===== src/rtl/input_ctrl_pkg.sv =====
// Shared types and default sizing for the input buffer array sequencer.
package input_ctrl_pkg;

    localparam int NUM_ROWS      = 32;
    localparam int WORDS_PER_ROW = 7;
    localparam int ELEM_W        = 16;
    localparam int AXI_W         = 32;
    localparam int ELEMS         = 2 * WORDS_PER_ROW;
    localparam int DRAIN_LEN     = ELEMS + NUM_ROWS - 1;

    typedef enum logic [1:0] {
        IDLE,
        LOAD,
        DRAIN,
        DONE
    } state_e;

    function automatic int cnt_w(input int n);
        return (n > 1) ? $clog2(n) : 1;
    endfunction

endpackage


===== src/rtl/input_array_ctrl_skew_gen.sv =====
// Diagonal read-enable generator: row i is enabled for skew steps i..i+ELEMS-1.
module skew_gen #(
    parameter int NUM_ROWS = input_ctrl_pkg::NUM_ROWS,
    parameter int ELEMS    = input_ctrl_pkg::ELEMS
) (
    input  logic                clk,
    input  logic                rst,
    input  logic                enable,
    input  logic                stall,
    output logic [NUM_ROWS-1:0] out_en,
    output logic                last
);
    import input_ctrl_pkg::*;

    localparam int DLEN = ELEMS + NUM_ROWS - 1;
    // Upper window bound i+ELEMS reaches DLEN, so size for 0..DLEN.
    localparam int CW   = cnt_w(DLEN + 1);

    logic [CW-1:0] c_q, c_d;

    always_comb begin
        last = enable & ~stall & (c_q == CW'(DLEN - 1));
        c_d  = c_q;
        if (!enable || last) begin
            c_d = '0;
        end else if (!stall) begin
            c_d = c_q + 1'b1;
        end
        out_en = '0;
        for (int i = 0; i < NUM_ROWS; i++) begin
            out_en[i] = enable & ~stall
                      & (c_q >= CW'(i))
                      & (c_q <  CW'(i + ELEMS));
        end
    end

    always_ff @(posedge clk or posedge rst) begin
        if (rst) begin
            c_q <= '0;
        end else begin
            c_q <= c_d;
        end
    end

endmodule


===== src/rtl/input_array_ctrl.sv =====
// Tile sequencer: routes AXI words to row buffers, then drains them diagonally.
module input_array_ctrl #(
    parameter int NUM_ROWS      = input_ctrl_pkg::NUM_ROWS,
    parameter int WORDS_PER_ROW = input_ctrl_pkg::WORDS_PER_ROW,
    parameter int ELEM_W        = input_ctrl_pkg::ELEM_W,
    parameter int AXI_W         = input_ctrl_pkg::AXI_W
) (
    input  logic                clk,
    input  logic                rst,
    input  logic                start,
    input  logic [AXI_W-1:0]    s_data,
    input  logic                s_valid,
    output logic                s_ready,
    output logic [AXI_W-1:0]    row_data,
    output logic [NUM_ROWS-1:0] fifo_en,
    output logic [NUM_ROWS-1:0] out_en,
    input  logic                out_stall,
    output logic                busy,
    output logic                tile_done
);
    import input_ctrl_pkg::*;

    localparam int ELEMS = (AXI_W / ELEM_W) * WORDS_PER_ROW;
    localparam int WW    = cnt_w(WORDS_PER_ROW);
    localparam int RW    = cnt_w(NUM_ROWS);

    state_e              state_q, state_d;
    logic [WW-1:0]       word_cnt_q, word_cnt_d;
    logic [RW-1:0]       row_cnt_q, row_cnt_d;
    logic [AXI_W-1:0]    row_data_q, row_data_d;
    logic [NUM_ROWS-1:0] fifo_en_q, fifo_en_d;
    logic                xfer, last_word, last_row;
    logic                drain_en, drain_last;

    assign s_ready   = (state_q == LOAD);
    assign busy      = (state_q == LOAD) | (state_q == DRAIN);
    assign tile_done = (state_q == DONE);
    assign drain_en  = (state_q == DRAIN);
    assign row_data  = row_data_q;
    assign fifo_en   = fifo_en_q;

    always_comb begin
        state_d    = state_q;
        word_cnt_d = word_cnt_q;
        row_cnt_d  = row_cnt_q;
        row_data_d = row_data_q;
        fifo_en_d  = '0;
        xfer       = s_valid & s_ready;
        last_word  = (word_cnt_q == WW'(WORDS_PER_ROW - 1));
        last_row   = (row_cnt_q == RW'(NUM_ROWS - 1));
        unique case (state_q)
            IDLE: begin
                if (start) begin
                    state_d    = LOAD;
                    word_cnt_d = '0;
                    row_cnt_d  = '0;
                end
            end
            LOAD: begin
                if (xfer) begin
                    row_data_d = s_data;
                    fifo_en_d  = NUM_ROWS'(1) << row_cnt_q;
                    if (last_word) begin
                        word_cnt_d = '0;
                        row_cnt_d  = row_cnt_q + 1'b1;
                        if (last_row) begin
                            state_d   = DRAIN;
                            row_cnt_d = '0;
                        end
                    end else begin
                        word_cnt_d = word_cnt_q + 1'b1;
                    end
                end
            end
            DRAIN: begin
                if (drain_last) state_d = DONE;
            end
            DONE: state_d = IDLE;
            default: state_d = IDLE;
        endcase
    end

    always_ff @(posedge clk or posedge rst) begin
        if (rst) begin
            state_q    <= IDLE;
            word_cnt_q <= '0;
            row_cnt_q  <= '0;
            row_data_q <= '0;
            fifo_en_q  <= '0;
        end else begin
            state_q    <= state_d;
            word_cnt_q <= word_cnt_d;
            row_cnt_q  <= row_cnt_d;
            row_data_q <= row_data_d;
            fifo_en_q  <= fifo_en_d;
        end
    end

    skew_gen #(
        .NUM_ROWS (NUM_ROWS),
        .ELEMS    (ELEMS)
    ) u_skew (
        .clk    (clk),
        .rst    (rst),
        .enable (drain_en),
        .stall  (out_stall),
        .out_en (out_en),
        .last   (drain_last)
    );

endmodule


===== config.mk =====
export PLATFORM = ihp-sg13g2
export DESIGN_NAME = input_array_ctrl
export DESIGN_NICKNAME = d
export VERILOG_FILES = /design/src/rtl/input_ctrl_pkg.sv /design/src/rtl/input_array_ctrl_skew_gen.sv /design/src/rtl/input_array_ctrl.sv
export SDC_FILE = /design/constraint.sdc
export NUM_CORES = 1
export LEC_CHECK = 0
export BUFFER_PORTS_ARGS = -buffer_cell sg13g2_buf_4
export CORE_MARGIN = 25
export CORE_UTILIZATION = 40
export CTS_BUF_LIST = sg13g2_buf_2
export DETAILED_ROUTE_END_ITERATION = 6
export PLACE_DENSITY = 0.65
export SETUP_SLACK_MARGIN = 0.5
export SLEW_MARGIN = 20
export SYNTH_ARGS = -nofsm -noshare
export SYNTH_HDL_FRONTEND = slang
export SYNTH_HIERARCHICAL = 1
export SYNTH_SLANG_ARGS = --single-unit

===== constraint.sdc =====
create_clock -name clk -period 5 [get_ports clk]
set_input_delay 1 -clock clk [delete_from_list [all_inputs] [get_ports clk]]
set_output_delay 1 -clock clk [all_outputs]
set_load 0.1 [all_outputs]

===== ihp-sg13g2_excerpts/config.mk =====
# From ihp-sg13g2/config.mk (excerpt)
# A value set with ?= is a default, which the design's own settings replace.
export DONT_USE_CELLS += \
sg13g2_lgcp_1 \
sg13g2_sighold \
sg13g2_slgcp_1 \
sg13g2_dfrbp_2
export CORE_MARGIN ?= 17.5
export PLACE_DENSITY ?= 0.65
export MIN_ROUTING_LAYER    ?= Metal2
export MAX_ROUTING_LAYER    ?= Metal5

===== ihp-sg13g2_excerpts/tech.lef =====
# From ihp-sg13g2/lef/sg13g2_tech.lef (excerpt)
LAYER Metal1
  TYPE ROUTING ;
  DIRECTION HORIZONTAL ;
  PITCH 0.42 ;
  WIDTH 0.16 ;
END Metal1
LAYER Metal2
  TYPE ROUTING ;
  DIRECTION VERTICAL ;
  PITCH 0.48 ;
  WIDTH 0.20 ;
END Metal2
LAYER Metal3
  TYPE ROUTING ;
  DIRECTION HORIZONTAL ;
  PITCH 0.42 ;
  WIDTH 0.20 ;
END Metal3
LAYER Metal4
  TYPE ROUTING ;
  DIRECTION VERTICAL ;
  PITCH 0.48 ;
  WIDTH 0.20 ;
END Metal4
LAYER Metal5
  TYPE ROUTING ;
  DIRECTION HORIZONTAL ;
  PITCH 0.42 ;
  WIDTH 0.20 ;
END Metal5
# From ihp-sg13g2/lef/sg13g2_stdcell.lef (excerpt)
SITE CoreSite
  CLASS CORE ;
  SIZE 0.48 BY 3.78 ;
END CoreSite

===== ihp-sg13g2_excerpts/setRC.tcl =====
# From ihp-sg13g2/setRC.tcl (excerpt)
# Resistance in kohm and capacitance in pF, per um of wire. Final timing uses extracted values instead.
set_layer_rc -layer Metal2 -resistance 2.53519E-03 -capacitance 1.69121E-04
set_layer_rc -layer Metal3 -resistance 1.54329E-03 -capacitance 1.82832E-04
set_layer_rc -layer Metal4 -resistance 6.31424E-04 -capacitance 1.66454E-04
set_layer_rc -layer Metal5 -resistance 6.84051E-04 -capacitance 8.57431E-05
set_wire_rc -signal -resistance 2.07259E-03 -capacitance 1.73072E-04
set_wire_rc -clock -resistance 2.48603E-03 -capacitance 1.44812E-04

===== ihp-sg13g2_excerpts/cells.lib =====
/* An excerpt, not the whole library; the values are those that the flow read. Cells: for some kinds
   of gate, the type with the most instances after synthesis of the first run. Some cells of the
   worst setup path after synthesis of the first run are included. Some of that path's arcs have
   their delay table, with only the index points near the path's slews and loads. Where several
   tables fit an arc's edges, the slowest sets its delay; tables that set no delay on this path are
   left out. Other cells, attributes and tables are omitted. */
/* ihp-sg13g2/lib/sg13g2_stdcell_typ_1p20V_25C.lib */
library (sg13g2_stdcell_typ_1p20V_25C) {
  delay_model : table_lookup;
  capacitive_load_unit (1,pf);
  leakage_power_unit : "1pW";
  time_unit : "1ns";
  voltage_unit : "1V";
  nom_temperature : 25;
  nom_voltage : 1.2;
  operating_conditions (sg13g2_stdcell_typ_1p20V_25C) {
    process : 1;
    temperature : 25;
    voltage : 1.2;
  }
  lu_table_template (TIMING_DELAY_7x7ds1) {
    variable_1 : input_net_transition;
    variable_2 : total_output_net_capacitance;
  }
  cell (sg13g2_a21oi_1) {
    area : 9.072;
    cell_leakage_power : 114.477;
    pin (Y) {
      direction : "output";
      function : "!((A1*A2)+B1)";
    }
    pin (A1) {
      direction : "input";
      capacitance : 0.00301392;
    }
    pin (A2) {
      direction : "input";
      capacitance : 0.00304949;
    }
    pin (B1) {
      direction : "input";
      capacitance : 0.00287829;
    }
  }
  cell (sg13g2_a221oi_1) {
    area : 14.5152;
    pin (Y) {
      direction : "output";
      function : "!((A1*A2)+(B1*B2)+C1)";
      timing () {
        related_pin : "C1";
        timing_sense : negative_unate;
        timing_type : combinational;
        when : "(!A1 * !A2 * B1 * !B2)";
        cell_rise (TIMING_DELAY_7x7ds1) {
          index_1 ("0.0186, 0.0966");
          index_2 ("0.0648, 0.108");
          values ( \
            "0.529318, 0.843513", \
            "0.563122, 0.87719" \
          );
        }
      }
    }
    pin (A1) {
      direction : "input";
      capacitance : 0.00296655;
    }
    pin (A2) {
      direction : "input";
      capacitance : 0.00300247;
    }
    pin (B1) {
      direction : "input";
      capacitance : 0.00292453;
    }
    pin (B2) {
      direction : "input";
      capacitance : 0.00302059;
    }
    pin (C1) {
      direction : "input";
      capacitance : 0.0028559;
    }
  }
  cell (sg13g2_buf_1) {
    area : 7.2576;
    pin (X) {
      direction : "output";
      function : "A";
      timing () {
        related_pin : "A";
        timing_sense : positive_unate;
        timing_type : combinational;
        cell_fall (TIMING_DELAY_7x7ds1) {
          index_1 ("0.0186, 0.0966, 0.174");
          index_2 ("0.001, 0.0234");
          values ( \
            "0.0526983, 0.107891", \
            "0.0854813, 0.142136", \
            "0.105421, 0.163464" \
          );
        }
      }
    }
    pin (A) {
      direction : "input";
      capacitance : 0.00226339;
    }
  }
  cell (sg13g2_buf_2) {
    area : 9.072;
    pin (X) {
      direction : "output";
      function : "A";
      timing () {
        related_pin : "A";
        timing_sense : positive_unate;
        timing_type : combinational;
        cell_fall (TIMING_DELAY_7x7ds1) {
          index_1 ("0.0186, 0.0966, 0.174");
          index_2 ("0.001, 0.0468");
          values ( \
            "0.0610477, 0.122568", \
            "0.0973287, 0.160149", \
            "0.121182, 0.185907" \
          );
        }
      }
    }
    pin (A) {
      direction : "input";
      capacitance : 0.00261926;
    }
  }
  cell (sg13g2_dfrbpq_1) {
    area : 48.9888;
    cell_leakage_power : 510.516;
    pin (Q) {
      direction : "output";
      function : "IQ";
    }
    pin (CLK) {
      direction : "input";
      capacitance : 0.00276968;
    }
    pin (D) {
      direction : "input";
      capacitance : 0.00141962;
    }
    pin (RESET_B) {
      direction : "input";
      capacitance : 0.00508666;
    }
    ff (IQ,IQN) {
      clear : "RESET_B'";
      clocked_on : "CLK";
      next_state : "D";
    }
  }
  cell (sg13g2_mux2_1) {
    area : 18.144;
    cell_leakage_power : 246.339;
    pin (X) {
      direction : "output";
      function : "(!S*A0)+(S*A1)";
    }
    pin (A0) {
      direction : "input";
      capacitance : 0.00278055;
    }
    pin (A1) {
      direction : "input";
      capacitance : 0.00288461;
    }
    pin (S) {
      direction : "input";
      capacitance : 0.00505031;
    }
  }
  cell (sg13g2_nand2_1) {
    area : 7.2576;
    cell_leakage_power : 81.2456;
    pin (Y) {
      direction : "output";
      function : "!(A*B)";
    }
    pin (A) {
      direction : "input";
      capacitance : 0.00288593;
    }
    pin (B) {
      direction : "input";
      capacitance : 0.00297812;
    }
  }
  cell (sg13g2_nand2b_1) {
    area : 9.072;
    pin (Y) {
      direction : "output";
      function : "!(!A_N*B)";
      timing () {
        related_pin : "A_N";
        timing_sense : positive_unate;
        timing_type : combinational;
        cell_fall (TIMING_DELAY_7x7ds1) {
          index_1 ("0.0186, 0.0966, 0.174");
          index_2 ("0.001, 0.0234");
          values ( \
            "0.0626503, 0.158686", \
            "0.0948581, 0.191487", \
            "0.11484, 0.211766" \
          );
        }
      }
    }
    pin (A_N) {
      direction : "input";
      capacitance : 0.00224218;
    }
    pin (B) {
      direction : "input";
      capacitance : 0.00302537;
    }
  }
  cell (sg13g2_nor2_1) {
    area : 7.2576;
    cell_leakage_power : 82.9235;
    pin (Y) {
      direction : "output";
      function : "!(A+B)";
    }
    pin (A) {
      direction : "input";
      capacitance : 0.00304068;
    }
    pin (B) {
      direction : "input";
      capacitance : 0.00291906;
    }
  }
}

# Use of the excerpt's cells after synthesis of the first run
# synth_cell_usage
cell_type,count,total_area_um2
dfrbpq_1,80,3919.1
nor2_1,70,508.0
mux2_1,37,671.3
nand2_1,27,196.0
a21oi_1,24,217.7
nand2b_1,16,145.2
buf_1,9,65.3
buf_2,7,63.5
a221oi_1,5,72.6
other types (22),110,1195.4
total,385,7054.1

# Worst setup path after synthesis of the first run, arc by arc
# Ideal clock, no wire load.
# synth_launch
path_type,in2out
port_arrival_ns,1.0000
# synth_path_arcs
cell_type,pins,edges,input_transition_ns,fanout,load_cap_pF,arc_delay_ns,t_out_ns
nand2b_1,A_N->Y,fall->fall,0.0000,1,0.0022,0.0602,1.0602
buf_1,A->X,fall->fall,0.0321,9,0.0223,0.1111,1.1713
nand2b_1,A_N->Y,fall->fall,0.0767,3,0.0076,0.1149,1.2862
buf_2,A->X,fall->fall,0.0634,10,0.0296,0.1208,1.4070
a221oi_1,C1->Y,fall->rise,0.0580,1,0.1000,0.8023,2.2094
# synth_path_end
arrival_time_ns,2.2094
required_time_ns,4.0000
setup_slack_ns,1.7906

==> results of run 1 <==
==> area by class of cell <==
class                   count  share of cell area
clock buffers              17              0.0170
inverters                  12             0.00739
multi-input cells         267               0.300
flip-flops and latches     80               0.431
repair buffers            171               0.245
==> per-layer routing <==
layer / track usage / up-vias
Metal4: 0 / 0
Metal5: 0 / -
Metal1: - / 1683
Metal3: 0.126 / 51
Metal2: 0.137 / 1522
==> through the flow <==
stage | hold slack, ns | utilization | total power, mW | std cells | cell area (um2)
floorplan | 0.271 | - | 1.61 | 385 | 7050
global placement | 0.285 | 0.526 | 1.79 | 530 | 8930
detailed placement | 0.294 | 0.526 | 1.79 | 530 | 8930
CTS | 0.312 | 0.535 | 1.99 | 547 | 9080
global route | 0.336 | 0.535 | 2.05 | 547 | 9080
finish | 0.308 | 0.535 | 1.98 | 547 | 9080
==> worst paths after layout <==
check / from / to / slack, ns / cells past startpoint
setup / recovery: out_stall / out_en[11] / 2.05 / 6
hold / removal: word_cnt_q[2]$_DFFE_PP0P_ / word_cnt_q[2]$_DFFE_PP0P_ / 0.31 / 1
setup reg to reg: state_q[1]$_DFFE_PP0P_ / row_data[11]$_DFFE_PP0P_ / 3.48 / 5
hold reg to reg: word_cnt_q[2]$_DFFE_PP0P_ / word_cnt_q[2]$_DFFE_PP0P_ / 0.31 / 1
max in group asynchronous: rst / fifo_en[28]$_DFF_PP0_ / 2.98 / 7
min in group asynchronous: rst / u_skew/c_q[5]$_DFFE_PP0P_ / 1.00 / 2
==> cell usage in the layout (no fill, tap or decap), drive strengths merged <==
master / count
a21o: 3
inv: 12
and2: 7
dfrbpq: 80
xnor2: 3
a21oi: 24
nand2b: 17
nand2: 27
a221oi: 5
mux2: 37
nand3b: 4
nor2: 72
and4: 1
or2: 5
o21ai: 18
nand4: 6
nor2b: 9
nand3: 10
a22oi: 7
nor4: 4
or3: 1
buf: 188
nor3: 7
==> power groups by stage <==
stage | clock [mW] | combinational, mW | sequential [mW]
floorplan | 0 | 0.228 | 1.39
global placement | 0 | 0.716 | 1.08
detailed placement | 0 | 0.717 | 1.08
CTS | 0.203 | 0.720 | 1.06
global route | 0.228 | 0.750 | 1.07
finish | 0.197 | 0.716 | 1.06
==> state kept, by name, indices dropped and copies added, names as in the netlist <==
name / flops
row_data: 32
fifo_en: 32
u_skew/c_q: 6
word_cnt_q: 3
state_q: 2
row_cnt_q: 5
==> cell families after synthesis <==
family,after synthesis,synth area share
multiplexers,37,0.0952
AO/OA/AOI/OAI,57,0.0805
AND/OR/NAND/NOR,170,0.204
buffers and inverters,38,0.0586
flip-flops,80,0.556
XOR/XNOR,3,0.00617
==> worst register-to-register path, stage by stage (launching register included) <==
cell and delay [ns]:
dfrbpq_1 0.25, nand2b_2 0.22, nor2_2 0.22, buf_1 0.23, buf_1 0.26, mux2_1 0.22
==> reports/qor.txt, run 1 <==
Relative slew slack = 0.854
Final setup margin = 2.05 ns
Drt total wl = 16.3 mm
Failing checks = fanout limit
HPWL Detailed = 13.4 mm
Root Driver = buf_2
Startpoint Class = input port
Clock-pin slew on the worst setup and hold paths = 0.06 ns
Core Box Area = 0.0170 mm2
Post-Syn Nets = 422
Syn avg cell area = 18.3 um2
Vias in the first global route = 3492
Max-cap viol count = 0
Slowest CP cell = buf_4
Critical path capture point type = output port
Clock share of power = 0.100
Detailed Routing Iterations Pass 1 = 4
RSZ-0062 raised after global routing = false
Least-Margin Pin Slew = 0.367 ns
Synth Instances = 385
GRT Total Usage = 0.0656
Max Clock Freq = 339 MHz
Share of post-route cells with drive strength above 1 = 0.293
Area fraction of the dominant cell type after synthesis = 0.556
Power share of the combinational group = 0.362
Clock Latency Late Sink = 0.32 ns
Uppermost routed layer = Metal4
# hold bufs at CTS = 0
# Post-CTS Setup Buffers = 0
H-tree depth = 4
Final setup vio count = 0
Min Tclk post-route = 2.95 ns
Metal4 WL = 197 um
Post-synth top area cell = dfrbpq_1
Synth cell types = 31
Core Rows = 34
Tap Count = 0
Clk buf depth = 2
Max-fanout violation count = 1
WS Path Type = input port to output port
CTS Sinks = 80
Area of the multi-input gates = 0.00272 mm2
Psw = 676 uW
Post-route antenna net violation count = 0
Delay-heaviest family, CP = buffers and inverters
Final nets = 586
Seq. cell area = 0.00392 mm2
Final hold violation count = 0
Via density = 5.95
Drc violations = 0
Sequential share of the synthesized area = 0.556
Leakage = 552 nW
Global route total overflow = 0
Initial core utilization = 0.416
Peak VDD IR = 0.00199 V
Cts repair resizes = 0
Synth Register Bits = 80
Critical Path, Cell by Cell = buf_4, nand2b_1, nand2b_1, buf_1, a221oi_1, buf_4
Synthesized area = 0.00705 mm2
Crit path largest cell delay = 0.22 ns
N_diodes = 0
Synth top cells by count = dfrbpq_1 (80), nor2_1 (70), mux2_1 (37)
Largest fanout on the critical path = 7
Die area = 0.0334 mm2
CTS tree = done
Setup_tns = 0 ns
YS warnings = 4
Die span in y = 183 um
Largest net degree at the start of global routing = 17
Top_reg_cell synth = dfrbpq_1
Pint = 1.30 mW
Hold crit path type = register to register
Outcome = complete, but fails checks
Place WS = 2.06 ns
Synth top area cells = dfrbpq_1 (56%), mux2_1 (9.5%), nor2_1 (7.2%)
IO Port Bufs = 135
Crit path arrival time = 1.95 ns
GP Congestion = 0.605
Drt initial violations = 153
IO Pins = 136
Worst path required time = 4.00 ns
CP Buf/Inv Count = 3
Avg WL per Cell = 29.7 um
Seq pwr share = 0.538
Cell with the most instances after synthesis = dfrbpq_1
Num CTS Buffers = 17
First-pass GRT wire length = 24.5 mm
Clock skew = 0.0124 ns
# fillers = 955
Switching share of total power = 0.342
Layout area overhead = 28.8%
Power Density = 217 mW/mm2
Pins Over Slew Limit = 0
Chip width = 183 um
Via count = 3256
Routed length on Metal3 = 8.95 mm
Metal2 WL = 7.11 mm
Initial antenna violation count = 0
Final critical-path share of the clock period = 0.590
No activity file was read; power rests on OpenSTA's default activity.
==> inputs of run 2 (changes only) <==
--- a/config.mk
+++ b/config.mk
@@ -10,7 +10,7 @@
 export CORE_UTILIZATION = 40
 export CTS_BUF_LIST = sg13g2_buf_2
 export DETAILED_ROUTE_END_ITERATION = 6
-export PLACE_DENSITY = 0.65
+export PLACE_DENSITY = 0.68
 export SETUP_SLACK_MARGIN = 0.5
 export SLEW_MARGIN = 20
 export SYNTH_ARGS = -nofsm -noshare
==> constraint.sdc (replaced) <==
create_clock -name clk -period 2.4 [get_ports clk]
set_input_delay 0.48 -clock clk [delete_from_list [all_inputs] [get_ports clk]]
set_output_delay 0.48 -clock clk [all_outputs]
set_load 0.1 [all_outputs]
==> reports/qor.txt, run 2 (synthesis results as in run 1) <==
Outcome = complete, but fails checks
Failing checks = fanout limit
Metal4 WL = 364 um (+85%)
Die area = 0.0334 mm2 (unchanged)
Switching share of total power = 0.342 (about the same)
Max-cap viol count = 0 (unchanged)
Initial antenna violation count = 0 (unchanged)
Global route total overflow = 0 (unchanged)
Critical path capture point type = output port
Most common cell after layout, fill and taps aside = buf_4
GRT Total Usage = 0.0693 (+0.00369)
CTS tree = done
Tap Count = 0 (unchanged)
Final nets = 615 (+4.9%)
Num CTS Buffers = 17 (unchanged)
Leakage = 528 nW (-4.3%)
IO Port Bufs = 135 (unchanged)
H-tree depth = 4 (unchanged)
Avg WL per Cell = 30.8 um (+3.6%)
Core Rows = 34 (unchanged)
First-pass GRT wire length = 25.8 mm (+5.2%)
Psw = 1.41 mW (+110%)
Largest fanout on the critical path = 8 (+1)
Placed Cells = 534 (+0.75%)
Relative slew slack = 0.891 (+0.0375)
Delay-heaviest family, CP = buffers and inverters
# hold bufs at CTS = 0 (unchanged)
Max Clock Freq = 542 MHz
Pint = 2.72 mW (+110%)
Min Tclk post-route = 1.85 ns
Hold_ws = 0.314 ns (+0.00628 ns)
Drt total wl = 17.7 mm (+9.1%)
Vias in the first global route = 3528 (+1.0%)
Clk buf depth = 2 (unchanged)
Share of post-route cells with drive strength above 1 = 0.377 (+0.0842)
Die span in y = 183 um (unchanged)
Final Util = 0.574 (+0.0389)
Via density = 5.99 (+0.57%)
N_diodes = 0 (unchanged)
Metal2 WL = 8.31 mm (+17%)
Core Box Area = 0.0170 mm2 (unchanged)
Startpoint Class = register
Post-route antenna net violation count = 0 (unchanged)
Clock share of power = 0.098 (-0.002)
Clock-pin slew on the worst setup and hold paths = 0.07 ns (about the same)
Initial core utilization = 0.416 (unchanged)
Slowest CP cell = dfrbpq_2
Drc violations = 0 (unchanged)
Drt initial violations = 165 (+7.8%)
Crit path arrival time = 1.37 ns (-0.58 ns)
Final hold violation count = 0 (unchanged)
Worst path required time = 1.92 ns (-2.08 ns)
Routed length on Metal3 = 9.05 mm (+1.2%)
Power Density = 424 mW/mm2 (+95%)
Peak VDD IR = 0.00306 V (+54%)
Crit path largest cell delay = 0.24 ns (+0.02 ns)
Most frequent cells in the layout = buf_4 (118), dfrbpq_1 (73), nor2_1 (54)
Pins Over Slew Limit = 0 (unchanged)
GP Congestion = 0.608 (+0.40%)
Seq pwr share = 0.536 (-0.002)
Via count = 3448 (+5.9%)
Least-Margin Pin Slew = 0.273 ns (-0.0940 ns)
Critical Path, Cell by Cell = buf_2, buf_1, nor2_1, a21oi_1, nor2b_1, buf_8
HPWL Detailed = 14.0 mm (+4.8%)
IO Pins = 136 (unchanged)
Final setup vio count = 0 (unchanged)
Power share of the combinational group = 0.366 (+0.004)
Largest net degree at the start of global routing = 17 (unchanged)
Root Driver = buf_2
Chip width = 183 um (unchanged)
Clock skew = 0.0171 ns (+0.00471 ns)
Setup_tns = 0 ns (unchanged)
WS Path Type = register to output port
CP Buf/Inv Count = 3 (unchanged)
Layout area overhead = 38.1%
Hold crit path type = register to register
Clock Latency Late Sink = 0.32 ns (about the same)
RSZ-0062 raised after global routing = true
Max-fanout violation count = 1 (unchanged)
Detailed Routing Iterations Pass 1 = 4 (unchanged)
CTS Sinks = 80 (unchanged)
# fillers = 908 (-4.9%)
Final critical-path share of the clock period = 0.769
Cell Count, Final, Fillers Out = 576 (+5.3%)
==> run 2: cell type report <==
class / count / area, um2 / share of cell area
flip-flops and latches: 80 / 3930 / 0.404
multi-input cells: 267 / 2840 / 0.292
repair buffers: 200 / 2740 / 0.281
clock buffers: 17 / 154 / 0.0158
inverters: 12 / 74.4 / 0.00764
==> run 2: path summary, 6_finish.rpt <==
kind / slack (ns) / cells past startpoint / end / start
max: 0.55 / 6 / out_en[13] / u_skew/c_q[4]$_DFFE_PP0P_
min: 0.31 / 1 / word_cnt_q[2]$_DFFE_PP0P_ / word_cnt_q[2]$_DFFE_PP0P_
max reg2reg: 0.90 / 7 / row_data[12]$_DFFE_PP0P_ / state_q[0]$_DFFE_PP0P_
min reg2reg: 0.31 / 1 / word_cnt_q[2]$_DFFE_PP0P_ / word_cnt_q[2]$_DFFE_PP0P_
max in group asynchronous: 1.28 / 5 / fifo_en[25]$_DFF_PP0_ / rst
min in group asynchronous: 0.45 / 2 / row_cnt_q[2]$_DFFE_PP0P_ / rst
==> run 2: metrics by stage <==
step	instance area, um2	power (mW)	setup WS [ns]
5_1_grt	9740	4.28	0.419
2_1_floorplan	7120	3.36	0.256
3_3_place_gp	9000	3.73	0.561
4_1_cts	9340	4.14	0.489
6_report	9740	4.13	0.554
3_5_place_dp	9000	3.75	0.536
==> run 2: what timing repair did <==
item                                    CTS  global route
setup buffers                             9            16
endpoints found under the setup margin   30            32
resized for setup                        21            50
pin swaps                                 1             3
==> run 2: power groups by stage <==
stage          Clock (mW)  Combinational [mW]  Sequential, mW
6_report            0.403                1.51            2.21
5_1_grt             0.469                1.58            2.23
4_1_cts             0.416                1.51            2.21
3_5_place_dp            0                1.50            2.25
3_3_place_gp            0                1.49            2.24
2_1_floorplan           0               0.477            2.88
==> run 2: routing by layer <==
| metal | vias up | GRT usage | part of all wire |
|---|---|---|---|
| Metal2 | 1617 | 0.154 | 0.47 |
| Metal1 | 1743 | - | - |
| Metal5 | - | 0 | 0 |
| Metal4 | 0 | 0 | 0.021 |
| Metal3 | 88 | 0.126 | 0.51 |
==> run 2: worst register-to-register path, stage by stage (launching register included) <==
cell and delay (ns):
dfrbpq_2 0.20, buf_1 0.06, buf_1 0.14, nand2b_2 0.20
nor2_2 0.21, buf_2 0.15, buf_1 0.21, mux2_1 0.21
==> inputs of run 3 (changes only) <==
--- a/config.mk
+++ b/config.mk
@@ -5,6 +5,7 @@
 export SDC_FILE = /design/constraint.sdc
 export NUM_CORES = 1
 export LEC_CHECK = 0
+export ABC_AREA = 1
 export BUFFER_PORTS_ARGS = -buffer_cell sg13g2_buf_4
 export CORE_MARGIN = 25
 export CORE_UTILIZATION = 40
==> constraint.sdc (replaced) <==
create_clock -name clk -period 1.6 [get_ports clk]
set_input_delay 0.32 -clock clk [delete_from_list [all_inputs] [get_ports clk]]
set_output_delay 0.32 -clock clk [all_outputs]
set_load 0.1 [all_outputs]
==> reports/qor.txt, run 3 <==
Outcome = complete, but fails checks
Failing checks = fanout limit, setup timing
Combinational family with the most area after synthesis = simple AND/OR/NAND/NOR gates
RSZ-0062 raised after global routing = true
Core Box Area = 0.0177 mm2 (+4.1%)
Most common cell after layout, fill and taps aside = buf_8
Relative slew slack = 0.910 (+0.0192)
Tap Count = 0 (unchanged)
Detailed Routing Iterations Pass 1 = 6 (+2)
Syn avg cell area = 17.0 um2 (-7.0%)
H-tree depth = 4 (unchanged)
CTS Sinks = 80 (unchanged)
Compound-Gate Fraction of Synth Area = 0.0454 (-0.0351)
GRT Total Usage = 0.0685 (-0.000792)
Least-Margin Pin Slew = 0.225 ns (-0.0482 ns)
Drc violations = 0 (unchanged)
Metal4 WL = 432 um (+19%)
Largest fanout on the critical path = 4 (-4)
Post-synth top area cell = dfrbpq_1
Metal2 WL = 10.3 mm (+23%)
Global route total overflow = 0 (unchanged)
Min Tclk post-route = 1.68 ns
Synth Register Bits = 80 (unchanged)
Peak VDD IR = 0.0107 V (+250%)
Final nets = 693 (+13%)
Startpoint Class = register
Layout area overhead = 55.3%
Crit path arrival time = 1.36 ns (about the same)
Area fraction of the dominant cell type after synthesis = 0.545 (-0.0108)
Worst setup path startpoint = state_q[1]$_DFFE_PP0P_
Clock skew = 0.00923 ns (-0.00788 ns)
Initial antenna violation count = 0 (unchanged)
Share of post-route cells with drive strength above 1 = 0.477 (+0.100)
Psw = 3.14 mW (+120%)
Clk buf depth = 2 (unchanged)
Largest net degree at the start of global routing = 17 (unchanged)
Die area = 0.0339 mm2 (+1.4%)
CTS tree = done
Drt total wl = 17.6 mm (-0.65%)
Cell with the most instances after synthesis = dfrbpq_1
Mux contribution to synthesized area = 0.0807 (-0.0145)
Final hold violation count = 0 (unchanged)
Leakage = 511 nW (-3.3%)
IO Port Bufs = 135 (unchanged)
First-pass GRT wire length = 26.0 mm (+0.78%)
Final setup vio count = 25 (+25)
Via count = 3706 (+7.5%)
Placed Cells = 581 (+8.8%)
Core Rows = 35 (+2.9%)
Post-Syn Nets = 459 (+8.8%)
Synth Instances = 422 (+9.6%)
Reg-to-Reg End = state_q[0]$_DFFE_PP0P_
N_diodes = 0 (unchanged)
Worst path required time = 1.28 ns (-0.64 ns)
Power Density = 764 mW/mm2 (+80%)
XOR/XNOR Fraction of Synth Area = 0 (-0.00617)
Vias in the first global route = 3780 (+7.1%)
Synthesized area = 0.00719 mm2 (+2.0%)
Top_reg_cell synth = dfrbpq_1
Setup crit end = out_en[19]
Avg WL per Cell = 26.3 um (-14%)
Placed cell area = 0.00941 mm2 (+4.6%)
Seq pwr share = 0.435 (-0.101)
Pint = 5.39 mW (+98%)
Num CTS Buffers = 17 (unchanged)
FF-to-FF setup slack = 0.26 ns (-0.64 ns)
Die span in y = 184 um (+0.72%)
Post-route antenna net violation count = 0 (unchanged)
Cell Count, Final, Fillers Out = 669 (+16%)
Via density = 5.54 (-7.5%)
Crit path largest cell delay = 0.21 ns (-0.03 ns)
WS Path Type = register to output port
Max-fanout violation count = 1 (unchanged)
Drt initial violations = 250 (+52%)
R2r worst-path depth = 13 (+6)
Sequential share of the synthesized area = 0.545 (-0.0108)
Initial core utilization = 0.408 (-0.00833)
Synth cell types = 29 (-6.5%)
Critical path capture point type = output port
Clock share of power = 0.095 (-0.003)
Switching share of total power = 0.368 (+0.0262)
Cell mode on critical path = nor2_2
Max Clock Freq = 595 MHz
Critical Path, Cell by Cell = inv_4, nor2_2, nand2b_2, a21oi_2, buf_2, nand3_1, nor2_2, buf_8
Slowest CP cell = dfrbpq_2
Clock-pin slew on the worst setup and hold paths = 0.06 ns (about the same)
YS warnings = 4 (unchanged)
Final Instance Area = 0.0112 mm2 (+15%)
Clock Latency Late Sink = 0.33 ns (about the same)
Hold crit path type = input port to register
Routed length on Metal3 = 6.92 mm (-24%)
Synth top cells by count = dfrbpq_1 (80), nor2_1 (73), nand2_1 (62)
Pins Over Slew Limit = 0 (unchanged)
Root Driver = buf_2
Final Util = 0.633 (+0.0585)
HPWL Detailed = 13.4 mm (-4.4%)
Final critical-path share of the clock period = 1.05
Post-synthesis simple-gate area fraction = 0.258 (+0.0538)
Synth top area cells = dfrbpq_1 (54%), mux2_1 (8.1%), nor2_1 (7.4%)
Final setup margin = -0.0820 ns (-0.636 ns)
Chip width = 184 um (+0.72%)
Most frequent cells in the layout = buf_8 (78), buf_4 (70), dfrbpq_1 (68)
Power share of the combinational group = 0.470 (+0.104)
IO Pins = 136 (unchanged)
GP Congestion = 0.539 (-11%)
Max-cap viol count = 0 (unchanged)
RR Startpoint = state_q[1]$_DFFE_PP0P_
Hold_ws = 0.156 ns (-0.158 ns)
==> run 3: changes by cell type in the layout (fill, tap and decap cells not counted), sizes merged, moves of 4 or more <==
cell and delta:
nand3b -4, nor2 +11, and2 -5, nand2b -13, inv +28, nand3 +13, or2 -5, buf +43
nand2 +43, nor3 +14, o21ai -8, mux2 -5, a221oi -4, a22oi -6
==> run 3: worst min-delay path by stage <==
stage	cells past startpoint	end	from	slack [ns]
final	3	fifo_en[31]$_DFF_PP0_	s_valid	0.16
after detailed placement	2	word_cnt_q[1]$_DFFE_PP0P_	word_cnt_q[1]$_DFFE_PP0P_	0.30
after CTS	3	fifo_en[31]$_DFF_PP0_	s_valid	0.13
after global routing	3	fifo_en[31]$_DFF_PP0_	s_valid	0.08
after floorplan	2	word_cnt_q[1]$_DFFE_PP0P_	word_cnt_q[1]$_DFFE_PP0P_	0.28
after global placement	2	word_cnt_q[1]$_DFFE_PP0P_	word_cnt_q[1]$_DFFE_PP0P_	0.30
==> run 3: cell families after synthesis <==
kind of cell           Yosys count
AND/OR/NAND/NOR                223
AO/OA/AOI/OAI                   34
multiplexers                    32
buffers and inverters           53
flip-flops                      80
==> run 3: worst max-delay path, delay by kind of cell, from the launching register on <==
kind	cells	cell delay [ns]
flops	1	0.21
buf+inv	3	0.27
compound gates	1	0.14
simple gates	4	0.42
==> run 3: timing repair <==
action | in CTS | in global routing
setup buffers | 38 | 18
setup endpoints to repair | 99 | 118
resized for setup | 68 | 85
hold buffers | 0 | 0
pin swaps | 20 | 12
==> run 3: final cells by class <==
type / count / area (um2)
Inverter: 40 / 285
Sequential cell: 80 / 3940
Clock buffer: 32 / 290
Timing Repair Buffer: 228 / 3580
Multi-Input combinational cell: 289 / 3070
Fill cell: 900 / 6480
==> run 3: power by group through the flow <==
stage / clock network [mW] / registers [mW] / logic, mW
floorplan: 0 / 5.06 / 1.08
global placement: 0 / 3.68 / 3.25
detailed placement: 0 / 3.70 / 3.27
CTS: 0.843 / 3.63 / 3.46
global route: 0.931 / 3.74 / 4.17
finish: 0.814 / 3.71 / 4.01
==> run 3: metal layers <==
metal,global-route usage,part of all wire
Metal4,0.000133,0.025
Metal2,0.186,0.58
Metal3,0.0978,0.39
Metal5,0,0
==> run 3: through the flow <==
stage	TNS [ns]	power (mW)	worst slack (ns)
floorplan	-0.184	6.14	-0.123
CTS	-1.10	7.93	-0.0833
detailed placement	0	6.97	0.0769
finish	-1.00	8.53	-0.0820
global route	-5.65	8.84	-0.223
global placement	0	6.93	0.101
